### src/rtl/ras_ckpt_pkg.sv
// ras_ckpt_pkg: shared RAS op encoding and default geometry for fetch, BTB and BOB.
package ras_ckpt_pkg;
  localparam int RAS_DATA_W = 64;
  localparam int RAS_DEPTH  = 16;
  typedef enum logic [1:0] {
    RAS_NOP     = 2'b00,
    RAS_PUSH    = 2'b01,
    RAS_POP     = 2'b10,
    RAS_POPPUSH = 2'b11
  } ras_op_e;
endpackage

### src/rtl/ras_ckpt_if.sv
// ras_ckpt_if: op request, flush/checkpoint restore and prediction outputs of the RAS.
interface ras_ckpt_if
  import ras_ckpt_pkg::*;
#(
  parameter int DATA_W = RAS_DATA_W,
  parameter int DEPTH  = RAS_DEPTH
);
  localparam int PTR_W = $clog2(DEPTH);
  localparam int CNT_W = $clog2(DEPTH + 1);
  logic              op_vld_i;
  logic [1:0]        op_i;
  logic              cancel_i;
  logic [DATA_W-1:0] push_data_i;
  logic              flush_i;
  logic [PTR_W-1:0]  flush_ptr_i;
  logic [CNT_W-1:0]  flush_cnt_i;
  logic [DATA_W-1:0] flush_top_i;
  logic [DATA_W-1:0] top_data_o;
  logic              top_vld_o;
  logic [PTR_W-1:0]  ckpt_ptr_o;
  logic [CNT_W-1:0]  ckpt_cnt_o;
  logic [DATA_W-1:0] ckpt_top_o;
  logic              ovf_o;
  logic              unf_o;
  modport master (
    output op_vld_i, op_i, cancel_i, push_data_i, flush_i, flush_ptr_i, flush_cnt_i, flush_top_i,
    input  top_data_o, top_vld_o, ckpt_ptr_o, ckpt_cnt_o, ckpt_top_o, ovf_o, unf_o
  );
  modport slave (
    input  op_vld_i, op_i, cancel_i, push_data_i, flush_i, flush_ptr_i, flush_cnt_i, flush_top_i,
    output top_data_o, top_vld_o, ckpt_ptr_o, ckpt_cnt_o, ckpt_top_o, ovf_o, unf_o
  );
endinterface

### src/rtl/ras_ckpt.sv
// ras_ckpt: circular return address stack with post-op checkpoint export and flush repair.
module ras_ckpt
  import ras_ckpt_pkg::*;
#(
  parameter int DATA_W = RAS_DATA_W,
  parameter int DEPTH  = RAS_DEPTH
) (
  input logic        clock,
  input logic        reset_n,
  ras_ckpt_if.slave  bus
);
  localparam int PTR_W = $clog2(DEPTH);
  localparam int CNT_W = $clog2(DEPTH + 1);
  ras_op_e           eff;
  logic [PTR_W-1:0]  tos_q, tos_d;
  logic [CNT_W-1:0]  cnt_q, cnt_d;
  logic [DATA_W-1:0] mem_q [DEPTH];
  logic              full, empty, push, pop, repl, we;
  logic [DATA_W-1:0] wdata;
  // A write always lands at the next top, so the single write port is addressed by tos_d.
  always_comb begin
    eff   = (bus.op_vld_i && !bus.cancel_i && !bus.flush_i) ? ras_op_e'(bus.op_i) : RAS_NOP;
    full  = cnt_q == CNT_W'(DEPTH);
    empty = cnt_q == '0;
    push  = eff == RAS_PUSH || (eff == RAS_POPPUSH && empty);
    pop   = eff == RAS_POP && !empty;
    repl  = eff == RAS_POPPUSH && !empty;
    tos_d = bus.flush_i ? bus.flush_ptr_i : push ? tos_q + PTR_W'(1) : pop ? tos_q - PTR_W'(1) : tos_q;
    cnt_d = bus.flush_i ? bus.flush_cnt_i : (push && !full) ? cnt_q + CNT_W'(1) : pop ? cnt_q - CNT_W'(1) : cnt_q;
    we    = bus.flush_i || push || repl;
    wdata = bus.flush_i ? bus.flush_top_i : bus.push_data_i;
  end
  assign bus.top_data_o = mem_q[tos_q];
  assign bus.top_vld_o  = !empty;
  assign bus.ckpt_ptr_o = tos_d;
  assign bus.ckpt_cnt_o = cnt_d;
  assign bus.ckpt_top_o = we ? wdata : mem_q[tos_d];
  assign bus.ovf_o      = push && full;
  assign bus.unf_o      = eff == RAS_POP && empty;
  always_ff @(posedge clock or negedge reset_n)
    if (!reset_n) begin
      tos_q <= PTR_W'(DEPTH - 1);
      cnt_q <= '0;
      mem_q <= '{default: '0};
    end else begin
      tos_q <= tos_d;
      cnt_q <= cnt_d;
      if (we) mem_q[tos_d] <= wdata;
    end
endmodule

### src/flat_wrapper.sv
// flat-port wrapper written by rule: the top's interface ports become plain ports
module ras_ckpt_flat import ras_ckpt_pkg::*;
#(
  parameter int DATA_W = RAS_DATA_W,
  parameter int DEPTH  = RAS_DEPTH
)
  (clock, reset_n, bus_op_vld_i, bus_op_i, bus_cancel_i, bus_push_data_i, bus_flush_i, bus_flush_ptr_i, bus_flush_cnt_i, bus_flush_top_i, bus_top_data_o, bus_top_vld_o, bus_ckpt_ptr_o, bus_ckpt_cnt_o, bus_ckpt_top_o, bus_ovf_o, bus_unf_o);
  ras_ckpt_if #(.DATA_W(DATA_W), .DEPTH(DEPTH)) bus_i ();
  input logic clock;
  input logic reset_n;
  input wire logic [$bits(bus_i.op_vld_i)-1:0] bus_op_vld_i;
  input wire logic [$bits(bus_i.op_i)-1:0] bus_op_i;
  input wire logic [$bits(bus_i.cancel_i)-1:0] bus_cancel_i;
  input wire logic [$bits(bus_i.push_data_i)-1:0] bus_push_data_i;
  input wire logic [$bits(bus_i.flush_i)-1:0] bus_flush_i;
  input wire logic [$bits(bus_i.flush_ptr_i)-1:0] bus_flush_ptr_i;
  input wire logic [$bits(bus_i.flush_cnt_i)-1:0] bus_flush_cnt_i;
  input wire logic [$bits(bus_i.flush_top_i)-1:0] bus_flush_top_i;
  output wire logic [$bits(bus_i.top_data_o)-1:0] bus_top_data_o;
  output wire logic [$bits(bus_i.top_vld_o)-1:0] bus_top_vld_o;
  output wire logic [$bits(bus_i.ckpt_ptr_o)-1:0] bus_ckpt_ptr_o;
  output wire logic [$bits(bus_i.ckpt_cnt_o)-1:0] bus_ckpt_cnt_o;
  output wire logic [$bits(bus_i.ckpt_top_o)-1:0] bus_ckpt_top_o;
  output wire logic [$bits(bus_i.ovf_o)-1:0] bus_ovf_o;
  output wire logic [$bits(bus_i.unf_o)-1:0] bus_unf_o;
  assign bus_i.op_vld_i = bus_op_vld_i;
  assign bus_i.op_i = bus_op_i;
  assign bus_i.cancel_i = bus_cancel_i;
  assign bus_i.push_data_i = bus_push_data_i;
  assign bus_i.flush_i = bus_flush_i;
  assign bus_i.flush_ptr_i = bus_flush_ptr_i;
  assign bus_i.flush_cnt_i = bus_flush_cnt_i;
  assign bus_i.flush_top_i = bus_flush_top_i;
  assign bus_top_data_o = bus_i.top_data_o;
  assign bus_top_vld_o = bus_i.top_vld_o;
  assign bus_ckpt_ptr_o = bus_i.ckpt_ptr_o;
  assign bus_ckpt_cnt_o = bus_i.ckpt_cnt_o;
  assign bus_ckpt_top_o = bus_i.ckpt_top_o;
  assign bus_ovf_o = bus_i.ovf_o;
  assign bus_unf_o = bus_i.unf_o;
  ras_ckpt #(.DATA_W(DATA_W), .DEPTH(DEPTH)) u_core (.clock(clock), .reset_n(reset_n), .bus(bus_i));
endmodule
### config.mk
export PLATFORM = ihp-sg13g2
export DESIGN_NAME = ras_ckpt_flat
export DESIGN_NICKNAME = d
export VERILOG_FILES = /design/src/rtl/ras_ckpt_pkg.sv /design/src/rtl/ras_ckpt_if.sv /design/src/rtl/ras_ckpt.sv /design/src/flat_wrapper.sv
export SDC_FILE = /design/constraint.sdc
export NUM_CORES = 2
export LEC_CHECK = 0
export ABC_AREA = 1
export BUFFER_PORTS_ARGS = -buffer_cell sg13g2_buf_2
export CORE_ASPECT_RATIO = 0.75
export CORE_MARGIN = 20
export CORE_UTILIZATION = 30
export CTS_BUF_LIST = sg13g2_buf_16
export CTS_CLUSTER_SIZE = 8
export DETAILED_ROUTE_END_ITERATION = 16
export PLACE_DENSITY = 0.43
export SLEW_MARGIN = 20
export SYNTH_ARGS = -nofsm -noshare
export SYNTH_HDL_FRONTEND = slang
export SYNTH_SLANG_ARGS = --single-unit
### constraint.sdc
create_clock -name clock -period 3.04 [get_ports clock]
set_input_delay 0.152 -clock clock [delete_from_list [all_inputs] [get_ports clock]]
set_output_delay 0.152 -clock clock [all_outputs]
set_load 0.03 [all_outputs]
==> results.txt <==
Status: complete, but fails checks
Failing checks: fanout limit
Routed vias/inst: 6.18
Core ar.: 392000 µm²
Core Rows: 143
Final nets: 10.3k
Synthesized area per cell: 13.4 µm²
Critical path, cell by cell: nor2_2 > nand3_1 > buf_8 > nand2_2 > nand2_2 > buf_8 > inv_4 > nand4_1 > nand2_1 > nand2_2 > nand3_1 > nand2_2 > nor2_2 > inv_4 > buf_8 > buf_1 > nor2b_2 > buf_8 > buf_8 > buf_1 > buf_4 > nor2_1 > a21oi_1
Clk sinks: 1033
Total chip power: 55000 µW
Seq/Total Area, Yosys: 42.7%
Max-Cap Viols: 0
Final WL: 378 mm
Tap cells: 0
CP arrival: 3160 ps
Initial antenna violation count: 1
Clock power share: 24.5%
Most frequent cells in the layout: nand2_1 (1600), o21ai_1 (1353), nor2_1 (1194)
DRT iter0 DRCs: 3086
DR DRC count: 0
Number of global-route vias before repair: 63.1k
Max-fanout violation count: 1
CTS tree: done
Clk_skew: 12.9 ps
Critical R2R Capture: u_core.mem_q[62]
Worst-path clk slew: 30 ps
Min-delay worst type: input pin to flop
WHS Endpoint: u_core.mem_q[498]
Largest family of logic cells by synthesized area: simple AND/OR/NAND/NOR gates
Slowest stage delay, CP: 340 ps
Highest Clock Rate: 350 MHz
Critical path required time: 3350 ps
Worst skew pair latency: 440 ps
Comb pwr share: 24.2%
Total CTS buffers: 179
Hold_sp: bus_push_data_i[50]
DPL Wire Length: 289 mm
Synthesized flop and latch total: 1033
Worst Reg2Reg Path Length in Cells: 23
Post-synthesis compound-gate area fraction: 16.5%
Final Max Slew Viols: 0
Final Cell Area: 139000 µm²
CP startpoint kind: flop
Antenna diodes: 0
Cell variety after synth: 30
First-pass GRT wire length: 531 mm
Routed wl Metal3: 192 mm
Internal power: 40100 µW
Syn nets: 8990
Simple-Gate Fraction of Synth Area: 26.5%
Deepest clock path buffer count: 4
Primary FF master, synth: dfrbpq_1
Min cycle time layout: 2860 ps
GR Util All Layers: 10.5%
Final period util: 94.0%
Most used cell, CP: buf_8
Sw Share: 27.1%
Setup-failing EPs final: 0
Routed wl Metal4: 7.98 mm
Placed Area: 123000 µm²
Worst setup margin: 182 ps
Crit end category: flop
Worst-path maximum fanout: 8
Synth warnings: 1
Die W: 766 µm
Die Y: 584 µm
Synth area leader: dfrbpq_1
PwrDens: 395 nW/µm²
WL Metal2: 178 mm
Clk root buf: buf_16
Cell leakage power: 16.6 µW
Vias: 62.5k
Routed length per instance: 37.4 µm
Initial DRT Pass Iterations: 5
Cell Area, Synth: 118000 µm²
RSZ-0062 raised after global routing: yes
Final hold vios: 0
Actual slew at the worst max-slew pin: 835 ps
Final antenna-violating net count: 0
Post-synthesis xor/xnor area fraction: 0.0612%
Initial core utilization: 30.2%
Placement Setup Slack: -168 ps
Port Buffers: 283
GPL Wtd Cong: 0.493
P&R area growth vs syn: 17.4%
I/O pins: 284
Net Sw Power: 14900 µW
Commonest non-fill, non-tap cell in the layout: nand2_1
Share of power burned in registers: 51.3%
Grt total ovfl: 0
Crit path kind: flop to flop
VDD IR max: 23.7 mV
Reg-to-reg slack, setup: 180 ps
Die Area: 447000 µm²
Largest net degree at the start of global routing: 17
Proportion of layout cells with a drive suffix above 1: 15.9%
H-Tree Depth: 5
Worst-path cell with the longest stage delay: buf_1
Post-Syn Instances: 8846
Worst reg2reg startpoint: u_core.cnt_q[3]
Slew headroom: 66.7%
Share of Yosys cell area claimed by the top area cell type: 42.7%
Post-synthesis mux area share: 0%
Worst hold stages: 4
Top area cells in the synthesized netlist: dfrbpq_1 (43%), o21ai_1 (10%), nand2_1 (10%)
==> kinds of logic after synthesis <==
logic type                Yosys count
buffers and inverters            1648
DFF                              1033
xor gates and xnor gates            5
and+or+nand+nor                  4018
AOI/OAI and AO/OA                2142
==> repair_timing <==
action / CTS / global route
endpoints found under the hold margin: 91 / 0
pin swaps: 24 / 139
hold buffers: 93 / 0
setup endpoints to repair: 79 / 102
setup buffers: 22 / 146
resized for setup: 129 / 647
==> synthesized netlist by cell type, types with 4 or more instances <==
| library cell | instances |
|---|---|
| buf_16 | 39 |
| nor3_1 | 100 |
| inv_2 | 4 |
| buf_8 | 272 |
| nor2_1 | 1339 |
| buf_2 | 75 |
| buf_1 | 331 |
| inv_1 | 869 |
| nor2b_2 | 14 |
| nand2_1 | 1671 |
| nor2_2 | 9 |
| nand2b_1 | 131 |
| buf_4 | 54 |
| nor2b_1 | 137 |
| a22oi_1 | 34 |
| nand2_2 | 209 |
| dfrbpq_1 | 1033 |
| a21oi_1 | 752 |
| xnor2_1 | 5 |
| nand3_1 | 403 |
| o21ai_1 | 1353 |
==> area by class of cell <==
class                           count  area [µm²]
Sequential cell                  1033       50600
Multi-Input combinational cell   6165       52000
Clock buffer                      182        8260
Clock inverter                      1        5.44
Fill cell                       25800      253000
Timing Repair Buffer             1863       23400
Inverter                          877        4860
==> worst max-delay path by stage <==
stage,startpoint,to,cells after the start
2_1_floorplan,u_core.cnt_q[0],bus_ckpt_top_o[51],19
3_3_place_gp,bus_flush_i,bus_ckpt_top_o[29],11
3_5_place_dp,bus_flush_i,bus_ckpt_top_o[29],11
4_1_cts,u_core.cnt_q[0],bus_ckpt_top_o[38],21
5_1_grt,u_core.cnt_q[1],bus_ckpt_top_o[38],20
6_report,u_core.cnt_q[3],u_core.mem_q[62],23
==> worst max-delay path: cells and delay by family (launching register included) <==
family	cells	cell delay (ps)
and+or+nand+nor	12	1120
AOI/OAI and AO/OA	1	70
DFF	1	190
buffers and inverters	10	1340
==> registers in the layout (all words and copies together), names as in the netlist <==
register / cells
u_core.mem_q: 1024
u_core.cnt_q: 5
u_core.tos_q: 4
==> metrics by stage <==
stage	setup TNS, ps	instances	hold slack [ps]	utilization, %
floorplan	0	8846	249	-
CTS	-62.7	9991	2.24	34.0
finish	0	10100	136	35.5
global placement	-476	9694	301	31.3
global route	-4020	10100	23.7	35.5
detailed placement	-1020	9695	305	31.3
==> power groups by stage <==
stage / Combinational, µW / Clock (µW) / Sequential [µW]
floorplan: 8290 / 0 / 27600
global placement: 12000 / 0 / 28300
detailed placement: 12100 / 0 / 28300
CTS: 12400 / 13500 / 28200
global route: 14800 / 14100 / 28600
finish: 13300 / 13500 / 28200
==> layer usage <==
| layer | up-vias | share of wire (%) | global-route usage [%] |
|---|---|---|---|
| Metal1 | 31500 | - | - |
| Metal2 | 29900 | 47 | 22.2 |
| Metal3 | 1144 | 51 | 19.8 |
| Metal4 | 16 | 2.1 | 0.0895 |
| Metal5 | - | 0.021 | 0 |
Note: power is estimated with default switching activity, not from simulation.
